==> config.mk <==
export PLATFORM = ihp-sg13g2
export DESIGN_NAME = fetch_unit
export DESIGN_NICKNAME = d
export VERILOG_FILES = /design/src/rtl/fetch_unit.sv
export SDC_FILE = /design/constraint.sdc
export NUM_CORES = 1
export LEC_CHECK = 0
export ABC_AREA = 0
export BUFFER_PORTS_ARGS = -buffer_cell sg13g2_buf_4
export CORE_MARGIN = 35
export CORE_UTILIZATION = 50
export CTS_BUF_LIST = sg13g2_buf_4
export CTS_CLUSTER_SIZE = 7
export DETAILED_ROUTE_END_ITERATION = 12
export PLACE_DENSITY = 0.89
export SETUP_SLACK_MARGIN = 0.3
export SLEW_MARGIN = 10
export SYNTH_ARGS = -nofsm -noshare
export SYNTH_HDL_FRONTEND = slang
export SYNTH_SLANG_ARGS = --single-unit
export TNS_END_PERCENT = 10
==> constraint.sdc <==
create_clock -name i_clk -period 1.3 [get_ports i_clk]
set_input_delay 0.195 -clock i_clk [delete_from_list [all_inputs] [get_ports i_clk]]
set_output_delay 0.195 -clock i_clk [all_outputs]
set_load 0.02 [all_outputs]
==> src/rtl/fetch_unit.sv <==
// Instruction fetch stage: single-outstanding req/ack fetch into a small prefetch FIFO
// that feeds the decoder, with redirect flush and abandoned-request discard.
module fetch_unit #(
   parameter logic [31:0] RESET_VECTOR = 32'h0000_0000,
   parameter int unsigned FIFO_DEPTH   = 2
) (
   input  logic        i_clk,
   input  logic        i_rst_n,
   output logic [31:0] o_imem_addr,
   output logic        o_imem_req,
   input  logic        i_imem_ack,
   input  logic [31:0] i_imem_data,
   input  logic        i_redirect,
   input  logic [31:0] i_redirect_pc,
   input  logic        i_stall,
   output logic [31:0] o_opcode,
   output logic [31:0] o_pc,
   output logic        o_valid
);

   localparam int unsigned PtrW = $clog2(FIFO_DEPTH);
   localparam int unsigned CntW = PtrW + 1;
   localparam logic [CntW-1:0] DepthC = CntW'(FIFO_DEPTH);
   localparam logic [31:0] Nop = 32'h0000_0013;

   typedef enum logic [1:0] {StIdle, StReq, StDiscard} state_e;

   state_e            state_q, state_d;
   logic [31:0]       fetch_pc_q, fetch_pc_d;
   logic [31:0]       hold_addr_q, hold_addr_d;
   logic [PtrW-1:0]   wr_ptr_q, rd_ptr_q;
   logic [CntW-1:0]   count_q, count_d;
   logic [31:0]       fifo_pc_q   [FIFO_DEPTH];
   logic [31:0]       fifo_data_q [FIFO_DEPTH];
   logic              push, pop, has_data;

   assign has_data = (count_q != '0);
   assign push     = (state_q == StReq) && i_imem_ack && !i_redirect;
   assign pop      = has_data && !i_stall && !i_redirect;

   always_comb begin
      state_d     = state_q;
      fetch_pc_d  = fetch_pc_q;
      hold_addr_d = hold_addr_q;
      count_d     = i_redirect ? '0 : count_q + CntW'(push) - CntW'(pop);

      unique case (state_q)
         StIdle: begin
            if (i_redirect || count_q < DepthC) state_d = StReq;
         end
         StReq: begin
            if (i_redirect) begin
               // An unacked request must still complete; park its address and drop its data.
               if (!i_imem_ack) begin
                  state_d     = StDiscard;
                  hold_addr_d = fetch_pc_q;
               end
            end else if (i_imem_ack) begin
               fetch_pc_d = fetch_pc_q + 32'd4;
               state_d    = (count_d < DepthC) ? StReq : StIdle;
            end
         end
         StDiscard: begin
            if (!i_redirect && i_imem_ack) state_d = (count_d < DepthC) ? StReq : StIdle;
         end
         default: state_d = StIdle;
      endcase

      if (i_redirect) fetch_pc_d = i_redirect_pc & ~32'h3;
   end

   always_ff @(posedge i_clk or negedge i_rst_n) begin
      if (!i_rst_n) begin
         state_q     <= StIdle;
         fetch_pc_q  <= RESET_VECTOR;
         hold_addr_q <= RESET_VECTOR;
         wr_ptr_q    <= '0;
         rd_ptr_q    <= '0;
         count_q     <= '0;
      end else begin
         state_q     <= state_d;
         fetch_pc_q  <= fetch_pc_d;
         hold_addr_q <= hold_addr_d;
         count_q     <= count_d;
         if (i_redirect) begin
            wr_ptr_q <= '0;
            rd_ptr_q <= '0;
         end else begin
            if (push) wr_ptr_q <= wr_ptr_q + PtrW'(1);
            if (pop)  rd_ptr_q <= rd_ptr_q + PtrW'(1);
         end
      end
   end

   always_ff @(posedge i_clk) begin
      if (push) begin
         fifo_pc_q[wr_ptr_q]   <= fetch_pc_q;
         fifo_data_q[wr_ptr_q] <= i_imem_data;
      end
   end

   assign o_imem_req  = (state_q != StIdle);
   assign o_imem_addr = (state_q == StDiscard) ? hold_addr_q : fetch_pc_q;
   assign o_valid     = has_data;
   assign o_opcode    = has_data ? fifo_data_q[rd_ptr_q] : Nop;
   assign o_pc        = has_data ? fifo_pc_q[rd_ptr_q] : 32'h0;

endmodule

==> impl_metrics.py, run 1 <==
metrics = {
    "floorplan": {
        "fp.dieArea_mm2": 0.06514,
        "fp-row-count": 48,
        "chipWidth_um": 255.2,
        "number_of_top_level_pins": 167,
        "die_y_um": 255.2,
        "initial_utilization_pct": 51.16,
        "floorplan.core_area_mm2": 0.03353,
        "tapcell.inserted": 0,
    },
    "timing": {
        "worst-slew-pin-transition_ns": 0.2633,
        "final.setup_skew_ns": 0.01584,
        "setup_violations": 87,
        "hold_violations": 0,
        "final_critical_delay_including_setup_and_external_delays_ns": 1.479,
        "fmax_mhz": 676.0,
        "setup_slack_ns": -0.1792,
        "finalCritPeriodShare_pct": 113.8,
        "final-max-slew-violation-count": 0,
        "relSlewSlack_pct": 89.50,
        "grt_setup_unrepaired": "true",
        "final.hold.worst_slack_ns": 0.05705,
        "max_fanout_violation_count": 1,
    },
    "power": {
        "power.sequential.fraction_pct": 56.9,
        "power.switching_uw": 4987,
        "swShare_pct": 23.33,
        "power.share.combinational_pct": 29.8,
        "cellPowerDensity_mw_per_mm2": 868.6,
        "power.clock.fraction_pct": 13.3,
        "cell_leakage_power_uw": 0.8370,
        "worst_ir_drop_vdd_uv": 10850,
        "p_int_uw": 16390,
        "report.power.total_uw": 21380,
    },
    "global_route": {
        "grt_pass1_vias": 7730,
        "grt_pass1_wl_um": 60290,
        "maximum_number_of_pins_on_one_net_before_global_route_repair": 17,
        "grt_overflow_total": 0,
        "track_usage_pct": 8.164,
        "grt_antenna_before_repair": 0,
    },
    "worst_hold_path": {
        "whs_endpoint": "count_q[1]",
        "hold_start": "i_stall",
        "timing.hold.worst_path_depth": 3,
        "worst_min_delay_path_class": "in -> reg",
    },
    "critical_path": {
        "cp_slowest_cell": "mux2_2",
        "crit_required_ns": 1.11,
        "slowest_stage_delay_on_critical_path_ns": 0.19,
        "critical_path_class": "reg -> out",
        "worst_reg_to_reg_setup_slack_ns": -0.11,
        "critical_path_buffer_and_inverter_count": 5,
        "ff2ff_path_depth": 9,
        "startpoint_type": "register",
        "path_depth": 7,
        "setup.worst_path.end_class": "primary output",
        "critical_path.cell_chain": "buf_2 -> nor2b_2 -> buf_8 -> buf_16 -> buf_16 -> mux2_2 -> buf_8",
        "r2r-end": "fetch_pc_q[9]",
        "worst_r2r_startpoint": "state_q[0]",
        "critical-path-top-delay-family": "buffers and inverters",
        "worst_ep_arrival_time_ns": 1.28,
        "worst-path-max-fanout": 7,
    },
    "place": {
        "place.gp.congestion": 0.5360,
        "io_buffer_count": 160,
        "detailedPlacementHpwl_um": 29390,
    },
    "route": {
        "drc_errors": 0,
        "drt_iter0_drc": 533,
        "wl_per_cell_um": 33.13,
        "postRouteAntennaNets": 0,
        "drtPass1Iterations": 4,
        "detail_route.wirelength_um": 42910,
        "vias": 7483,
        "routed_via_density": 5.778,
    },
    "cts": {
        "clock_path_buffers": 3,
        "tritoncts_clock_tree": "done",
        "path_clk_slew_ns": 0.05,
        "clk-insertion-delay-late_ns": 0.41,
        "number_of_clock_sinks_seen_by_cts": 190,
        "htree_num_levels": 5,
        "clock_tree.root_cell": "buf_4",
        "cts_inserted_buffers": 49,
    },
    "yosys": {
        "synthesis.area_mm2": 0.01715,
        "synth_sequential_area_ratio_pct": 54.26,
        "gate_count_of_the_mapped_netlist": 842,
        "muxShareOfSynthArea_pct": 19.40,
        "synth_ff_type": "dfrbpq_1",
        "yosysUniqueCellTypes": 35,
        "synth_compound_area_share_pct": 5.140,
        "post-synth-top-count-cell": "dfrbpq_1",
        "ys_seq_elements": 190,
        "synthTopCellsByCount": "dfrbpq_1 (190), mux2_1 (179), nand2_1 (99)",
        "synthDominantCellAreaShare_pct": 54.26,
        "synth_comb_area_leader": "multiplexers",
        "yosysTopAreaCell": "dfrbpq_1",
        "synth.yosys.warnings": 1,
        "syn-mean-instance-area_um2": 20.37,
        "synth-xor-area-share_pct": 2.792,
        "post_synth_and_or_nand_nor_area_fraction_pct": 11.88,
        "post_synth_main_area_contributors": "dfrbpq_1 (54%), mux2_1 (19%), nand2_1 (4.2%)",
    },
    "cells_and_area": {
        "design.final.nets": 1363,
        "insertedDiodeCount": 0,
        "area_delta_synth_final_pct": 43.46,
        "drive_gt1_share_pct": 29.58,
    },
    "run_status": {
        "violations_in_the_final_reports": "fanout limit, setup timing",
        "run_status": "finished with violations",
    },
    "flow_run": {
        "max-cap-violations": 0,
    },
}
==> stage by stage <==
stage | util, % | instance area [um^2] | setup WS, ns | std cells | setup TNS, ns
global route | 73.39 | 24610 | -0.2785 | 1295 | -20.11
floorplan | - | 18390 | 0.1165 | 968 | 0
CTS | 70.86 | 23760 | -0.1633 | 1289 | -7.849
global placement | 61.83 | 20730 | 0.01498 | 1167 | 0
finish | 73.39 | 24610 | -0.1792 | 1295 | -6.998
detailed placement | 61.83 | 20730 | -0.02932 | 1167 | -0.1118
==> cell families (layout without fill, tap and decap cells) <==
kind of cell              Yosys count  count (layout)
muxes                             183             183
other                               2             128
xor gates and xnor gates           33              33
AOI/OAI and AO/OA                  97              97
buffers and inverters             100             427
and+or+nand+nor                   237             237
DFF                               190             190
==> worst register-to-register path: stages (launching register included) <==
cell and delay (ns):
dfrbpq_1 0.19, buf_1 0.07, buf_1 0.07, nand3b_1 0.13, buf_8 0.12, buf_8 0.08, nor3_2 0.18, nand4_1 0.19
xor2_1 0.14, o21ai_1 0.11
==> layout by cell type (no fill, tap or decap), types with 14 or more instances in the layout <==
cell type | synthesis | layout
a21oi_1 | 62 | 14
a21oi_2 | 0 | 48
buf_1 | 43 | 61
buf_16 | 1 | 25
buf_2 | 27 | 15
buf_4 | 6 | 169
buf_8 | 16 | 83
dfrbpq_1 | 190 | 185
dlygate4sd3_1 | 0 | 64
mux2_1 | 179 | 176
nand2_1 | 99 | 92
nand2b_1 | 64 | 62
nand3_1 | 17 | 17
o21ai_1 | 34 | 34
tiehi | 1 | 124
xnor2_1 | 16 | 16
xor2_1 | 17 | 17
==> per-layer routing <==
metal   part of all wire, %  up-vias  routed length [um]  track usage, %
Metal5                    0        -                   0               0
Metal4                  3.5        0                1510          0.2156
Metal3                   40      219               17360           12.06
Metal2                   56     3488               24040           21.34
Metal1                    -     3776                   -               -
==> sequential cells by signal, indices dropped and copies added (netlist names) <==
| name | count |
|---|---|
| count_q | 2 |
| fetch_pc_q | 30 |
| fifo_data_q | 64 |
| fifo_pc_q | 60 |
| hold_addr_q | 30 |
| rd_ptr_q | 1 |
| state_q | 2 |
| wr_ptr_q | 1 |
==> area by class of cell <==
| cell class | count | area (um^2) |
|---|---|---|
| Clock buffer | 49 | 711.2 |
| Clock inverter | 3 | 16.33 |
| Fill cell | 1248 | 8921 |
| Inverter | 7 | 38.10 |
| Multi-Input combinational cell | 550 | 7140 |
| Sequential cell | 190 | 9317 |
| Tie cell | 128 | 929.0 |
| Timing Repair Buffer | 368 | 6457 |
==> worst max path at each step <==
stage / endpoint / startpoint / slack [ns]
finish: o_imem_addr[19] / state_q[0] / -0.18
global route: o_imem_addr[19] / state_q[0] / -0.28
CTS: o_imem_addr[19] / state_q[0] / -0.16
detailed placement: fetch_pc_q[23] / i_imem_ack / -0.03
global placement: fetch_pc_q[29] / i_imem_ack / 0.01
floorplan: fetch_pc_q[29] / fetch_pc_q[9] / 0.12
==> power by group through the flow <==
stage	sequential [uW]	combinational [uW]	clock [uW]
CTS	12100	5700	2820
detailed placement	12200	4850	0
finish	12200	6370	2840
floorplan	11800	3350	0
global placement	12000	4680	0
global route	12300	6780	3100
==> repair_timing <==
action	CTS	global route
hold buffers	64	0
endpoints found under the hold margin	97	0
setup buffers	6	6
pin swaps	49	53
setup endpoints to repair	275	278
gates resized for setup	155	100
(Power assumes the default switching activity.)
==> run 2: changes to the inputs <==
--- a/config.mk
+++ b/config.mk
@@ -14,2 +14,3 @@
 export DETAILED_ROUTE_END_ITERATION = 12
+export GPL_TIMING_DRIVEN = 0
 export PLACE_DENSITY = 0.89
==> constraint.sdc (replaced) <==
create_clock -name i_clk -period 1.3 [get_ports i_clk]
set_input_delay 0.26 -clock i_clk [delete_from_list [all_inputs] [get_ports i_clk]]
set_output_delay 0.26 -clock i_clk [all_outputs]
set_load 0.02 [all_outputs]
==> run 2 against run 1 <==
  * Largest power group unchanged
  * Routed wire length is 6.7% higher
  * First-iteration DRC count shrank 27%
  * Count of clock-buffer cells in the layout stayed put
  * Combinational power grew 11%
  * Utilization up 3.0 points
  * Worst hold slack worse by 0.013 ns
  * Design area rose by 4.1%
  * Total power is 3.1% higher
  * Final cell count is 0.15% higher
  * Die area unchanged
  * The flow still finishes with violations (fanout limit, setup timing)
  * Global-route usage grew 0.42 points
==> impl_metrics.py, run 2 (same netlist as run 1, synthesis figures left out) <==
metrics = {
    "cts": {
        "tritoncts_clock_tree": "done",
        "number_of_clock_sinks_seen_by_cts": 190,
        "clk-insertion-delay-late_ns": 0.41,
        "clock_path_buffers": 3,
        "path_clk_slew_ns": 0.05,
        "htree_num_levels": 5,
        "clock_tree.root_cell": "buf_4",
        "cts_inserted_buffers": 49,
    },
    "global_route": {
        "maximum_number_of_pins_on_one_net_before_global_route_repair": 17,
        "grt_overflow_total": 0,
        "grt_antenna_before_repair": 0,
        "grt_pass1_wl_um": 62800,
        "track_usage_pct": 8.589,
        "grt_pass1_vias": 7753,
    },
    "route": {
        "routed_via_density": 5.921,
        "route.layer.metal2.wl_um": 25340,
        "routed-wl-metal4_um": 1750,
        "wl_metal3_um": 18670,
        "postRouteAntennaNets": 0,
        "detail_route.wirelength_um": 45770,
        "wl_per_cell_um": 35.29,
        "drc_errors": 0,
        "drtPass1Iterations": 5,
        "vias": 7680,
        "drt_iter0_drc": 387,
    },
    "power": {
        "cellPowerDensity_mw_per_mm2": 860.4,
        "report.power.total_uw": 22050,
        "worst_ir_drop_vdd_uv": 17770,
        "cell_leakage_power_uw": 0.8084,
    },
    "timing": {
        "setup_violations": 226,
        "fmax_mhz": 623.9,
        "max_fanout_violation_count": 1,
        "hold_violations": 0,
        "final.hold.worst_slack_ns": 0.04407,
        "grt_setup_unrepaired": "true",
        "relSlewSlack_pct": 89.29,
        "setup_slack_ns": -0.3027,
        "final-max-slew-violation-count": 0,
        "final.setup_skew_ns": 0.01786,
        "final_critical_delay_including_setup_and_external_delays_ns": 1.603,
        "worst-slew-pin-transition_ns": 0.2685,
        "finalCritPeriodShare_pct": 123.3,
    },
    "floorplan": {
        "tapcell.inserted": 0,
        "die_y_um": 255.2,
        "fp-row-count": 48,
        "number_of_top_level_pins": 167,
        "chipWidth_um": 255.2,
        "initial_utilization_pct": 51.16,
        "fp.dieArea_mm2": 0.06514,
        "floorplan.core_area_mm2": 0.03353,
    },
    "cells_and_area": {
        "insertedDiodeCount": 0,
        "final_core_util_pct": 76.43,
        "area_delta_synth_final_pct": 49.40,
        "regMostFlops": "fifo_data_q",
        "layout.cells.most_common_list": "dfrbpq_1 (184), mux2_1 (177), buf_4 (159)",
        "instances_no_fill": 1297,
        "flip_flop_count_of_the_largest_register_all_copies_and_words_added": 64,
        "stdcell_area_mm2": 0.02563,
        "drive_gt1_share_pct": 35.85,
        "leading_registers_by_flop_count": "fifo_data_q x64, fifo_pc_q x60",
        "n_fill_cell": 1155,
        "design.final.nets": 1365,
        "most_common_cell_after_layout_fill_and_taps_aside": "dfrbpq_1",
    },
    "place": {
        "detailedPlacementHpwl_um": 31510,
        "place.gp.congestion": 0.5462,
        "io_buffer_count": 157,
        "placement.cell_area_mm2": 0.02128,
        "place.detailed.instances": 1185,
    },
    "run_status": {
        "run_status": "finished with violations",
        "violations_in_the_final_reports": "fanout limit, setup timing",
    },
    "critical_path": {
        "ff2ff_path_depth": 9,
        "worst-path-max-fanout": 8,
        "cp_slowest_cell": "dfrbpq_1",
        "startpoint_type": "register",
        "setup.worst_path.end_class": "register",
        "critical_path_class": "reg -> reg",
        "worst_ep_arrival_time_ns": 1.89,
        "crit_required_ns": 1.59,
        "critical_path.cell_chain": "buf_8 -> nand4_1 -> buf_4 -> nor4_2 -> buf_4 -> buf_8 -> nand4_1 -> xnor2_1 -> mux2_1",
        "slowest_stage_delay_on_critical_path_ns": 0.21,
    },
    "flow_run": {
        "max-cap-violations": 0,
    },
    "worst_hold_path": {
        "timing.hold.worst_path_depth": 3,
        "worst_min_delay_path_class": "in -> reg",
    },
}
-- run 2: cell types whose count changed in the layout (fill, tap and decap cells not counted), sizes merged --
cell         change
dlygate4sd3     -28
buf             +30
-- run 2: routing by layer --
| metal | global-route usage, % | up-vias | part of all wire, % |
|---|---|---|---|
| Metal1 | - | 3798 | - |
| Metal2 | 21.99 | 3632 | 55 |
| Metal3 | 13.06 | 248 | 41 |
| Metal4 | 0.2221 | 2 | 3.8 |
| Metal5 | 0 | - | 0.0044 |
-- run 2: path summary, 6_finish.rpt --
kind / endpoint / slack (ns) / startpoint
setup / recovery: fetch_pc_q[29] / -0.30 / fetch_pc_q[13]
hold / removal: fetch_pc_q[14] / 0.04 / i_redirect_pc[14]
setup reg to reg: fetch_pc_q[29] / -0.30 / fetch_pc_q[13]
hold reg to reg: fifo_pc_q[1][8] / 0.32 / fifo_pc_q[1][8]
max in group asynchronous: hold_addr_q[19] / 0.50 / i_rst_n
min in group asynchronous: fetch_pc_q[5] / 0.27 / i_rst_n
-- run 2: cell type report --
| cell class | instances | area, um^2 | area share [%] |
|---|---|---|---|
| plain buffers | 93 | 2097 | 8.185 |
| clock buffers | 49 | 711.2 | 2.775 |
| clock inverters | 3 | 16.33 | 0.06372 |
| inverters | 7 | 39.92 | 0.1558 |
| multi-input cells | 550 | 7294 | 28.46 |
| flip-flops and latches | 190 | 9319 | 36.36 |
| tie cells | 128 | 929.0 | 3.625 |
| repair buffers | 277 | 5220 | 20.37 |
-- run 2: worst max-delay path, delay by kind of cell, from the launching register on --
family | cells | cell delay [ns]
xor gates and xnor gates | 1 | 0.16
buffers and inverters | 4 | 0.49
DFF | 1 | 0.21
muxes | 1 | 0.14
and+or+nand+nor | 3 | 0.49
-- run 2: through the flow --
stage | TNS, ns | setup WS, ns
floorplan | 0 | 0.09356
global placement | -14.70 | -0.3059
detailed placement | -50.94 | -0.5314
CTS | -21.27 | -0.2871
global route | -51.01 | -0.3747
finish | -30.38 | -0.3027
-- run 2: report_power, final --
part | total (uW) | internal [uW] | switching, uW
Combinational | 7050 | 4250 | 2810
Sequential | 12200 | 11200 | 930
Clock | 2840 | 1390 | 1450
-- run 2: what timing repair did --
| item | CTS | global route |
|---|---|---|
| pin swaps | 47 | 32 |
| endpoints found under the setup margin | 279 | 282 |
| gates cloned | 0 | 0 |
| endpoints found under the hold margin | 1 | 36 |
| hold buffers | 1 | 35 |
| gates resized for setup | 347 | 50 |
| setup buffers | 19 | 5 |
==> run 3: changes to the inputs <==
- TNS_END_PERCENT: 10 -> 50
==> run 3 against run 2 <==
  * The run still ends with fanout limit, setup timing unresolved
  * Setup slack lost 0.11 ns
  * Critical path depth is the same
  * Largest cell class unchanged
  * Worst hold slack lost 0.016 ns
  * Critical path type unchanged
  * Utilization grew 5.8 points
  * Largest power group unchanged
  * Sequential cell count is the same
  * Total power grew 6.1%
==> impl_metrics.py, run 3 (same netlist as run 1, synthesis figures left out) <==
metrics = {
    "critical_path": {
        "worst_r2r_startpoint": "fetch_pc_q[2]",
        "startpoint_type": "register",
        "critical-path-top-delay-family": "buffers and inverters",
        "critical_path_buffer_and_inverter_count": 4,
        "critical_path_class": "reg -> reg",
        "cp_slowest_cell": "dfrbpq_1",
        "critical-path-top-cell-by-count": "buf_4",
        "setup.worst_path.end_class": "register",
        "crit_required_ns": 1.60,
        "slowest_stage_delay_on_critical_path_ns": 0.22,
        "critical_path.cell_chain": "buf_4 -> nand3_1 -> buf_2 -> nor4_2 -> buf_4 -> buf_16 -> nand4_1 -> xnor2_1 -> mux2_1",
        "worst_setup_path_startpoint": "fetch_pc_q[2]",
        "worst_ep_arrival_time_ns": 2.01,
        "worst-path-max-fanout": 8,
    },
    "floorplan": {
        "chipWidth_um": 255.2,
        "floorplan.core_area_mm2": 0.03353,
        "initial_utilization_pct": 51.16,
        "number_of_top_level_pins": 167,
        "fp.dieArea_mm2": 0.06514,
        "fp-row-count": 48,
        "die_y_um": 255.2,
        "tapcell.inserted": 0,
    },
    "timing": {
        "setup_violations": 241,
        "fmax_mhz": 582.9,
        "final.hold.worst_slack_ns": 0.02775,
        "grt_setup_unrepaired": "true",
        "hold_violations": 0,
        "finalCritPeriodShare_pct": 132.0,
        "final-max-slew-violation-count": 0,
        "relSlewSlack_pct": 88.66,
        "worst-slew-pin-transition_ns": 0.2843,
        "setup_slack_ns": -0.4157,
        "final_critical_delay_including_setup_and_external_delays_ns": 1.716,
        "final.setup_skew_ns": 0.01800,
        "max_fanout_violation_count": 1,
    },
    "route": {
        "wl_metal3_um": 22250,
        "postRouteAntennaNets": 0,
        "vias": 8738,
        "drtPass1Iterations": 4,
        "routed_via_density": 6.327,
        "routed-wl-metal4_um": 3558,
        "drt_iter0_drc": 673,
        "detail_route.wirelength_um": 55800,
        "drc_errors": 0,
        "route.layer.metal2.wl_um": 29990,
        "wl_per_cell_um": 40.40,
    },
    "cts": {
        "htree_num_levels": 5,
        "clock_tree.root_cell": "buf_4",
        "tritoncts_clock_tree": "done",
        "number_of_clock_sinks_seen_by_cts": 190,
        "path_clk_slew_ns": 0.05,
        "cts_inserted_buffers": 49,
        "clock_path_buffers": 3,
        "clk-insertion-delay-late_ns": 0.42,
    },
    "cells_and_area": {
        "layout.cells.most_common_list": "dfrbpq_1 (187), mux2_1 (178), buf_4 (161)",
        "most_common_cell_after_layout_fill_and_taps_aside": "dfrbpq_1",
        "flip_flop_count_of_the_largest_register_all_copies_and_words_added": 64,
        "insertedDiodeCount": 0,
        "area_delta_synth_final_pct": 60.68,
        "instances_no_fill": 1381,
        "drive_gt1_share_pct": 38.02,
        "regMostFlops": "fifo_data_q",
        "leading_registers_by_flop_count": "fifo_data_q x64, fifo_pc_q x60",
        "design.final.nets": 1449,
        "stdcell_area_mm2": 0.02756,
    },
    "place": {
        "place.detailed.instances": 1185,
        "io_buffer_count": 157,
        "detailedPlacementHpwl_um": 31760,
        "place.gp.congestion": 0.5444,
        "placement.cell_area_mm2": 0.02141,
        "pre_cts_ws_ns": -0.5797,
    },
    "run_status": {
        "violations_in_the_final_reports": "fanout limit, setup timing",
        "run_status": "finished with violations",
    },
    "global_route": {
        "grt_pass1_vias": 8020,
        "grt_pass1_wl_um": 66420,
        "maximum_number_of_pins_on_one_net_before_global_route_repair": 17,
        "track_usage_pct": 9.131,
        "grt_overflow_total": 0,
        "grt_antenna_before_repair": 0,
    },
    "worst_hold_path": {
        "worst_min_delay_path_class": "in -> reg",
        "hold_start": "i_redirect_pc[3]",
    },
    "power": {
        "cellPowerDensity_mw_per_mm2": 848.4,
        "cell_leakage_power_uw": 0.7554,
        "worst_ir_drop_vdd_uv": 11210,
    },
    "flow_run": {
        "max-cap-violations": 0,
    },
}
[run 3: final cells by class]
| class | instances | area [um^2] |
|---|---|---|
| buffer | 93 | 2380 |
| timing repair buffer | 361 | 6838 |
| sequential | 190 | 9313 |
| clock buffer | 49 | 711.2 |
| fill | 956 | 5968 |
| tie | 128 | 929.0 |
| inverter | 7 | 43.55 |
| multi-input combinational | 550 | 7330 |
| clock inverter | 3 | 16.33 |
[run 3: routing by layer]
layer	vias to the layer above	track usage (%)	part of all wire (%)
Metal1	3963	-	-
Metal2	4337	22.59	54
Metal3	438	14.29	40
Metal4	0	0.5160	6.4
Metal5	-	0	0
[run 3: repair_timing]
action                     in CTS  in global routing
hold buffers                    2                 48
hold endpoints to repair        2                 61
setup buffers                  52                 42
cloned                          0                  0
gates resized for setup       313                185
setup endpoints to repair     278                282
pin swaps                      51                 64
[run 3: final timing paths]
kind / end / slack (ns) / cells after the start
worst max register to register: fetch_pc_q[29] / -0.42 / 9
worst min-delay path: fetch_pc_q[3] / 0.03 / 3
worst max-delay path: fetch_pc_q[29] / -0.42 / 9
worst min register to register: fifo_pc_q[0][18] / 0.32 / 1
max in group asynchronous: fetch_pc_q[26] / 0.48 / 4
min in group asynchronous: fetch_pc_q[21] / 0.36 / 3
[run 3: stage by stage]
| stage | TNS (ns) | total power (uW) | util [%] |
|---|---|---|---|
| 2_1_floorplan | 0 | 15300 | - |
| 3_3_place_gp | -12.64 | 16910 | 62.55 |
| 3_5_place_dp | -63.90 | 17260 | 63.85 |
| 4_1_cts | -28.87 | 21500 | 74.31 |
| 5_1_grt | -60.31 | 24120 | 82.20 |
| 6_report | -44.22 | 23380 | 82.20 |
[run 3: worst min-delay path, delay by kind of cell]
family                 cells  cell delay, ns
AO/OA/AOI/OAI              1            0.04
buffers and inverters      1            0.06
AND/OR/NAND/NOR            1            0.05
[run 3: where the power goes]
group          internal (uW)  total, uW  switching (uW)
sequential             11200      12300            1060
clock                   1390       2950            1560
combinational           4900       8150            3250
total                  17500      23400            5870
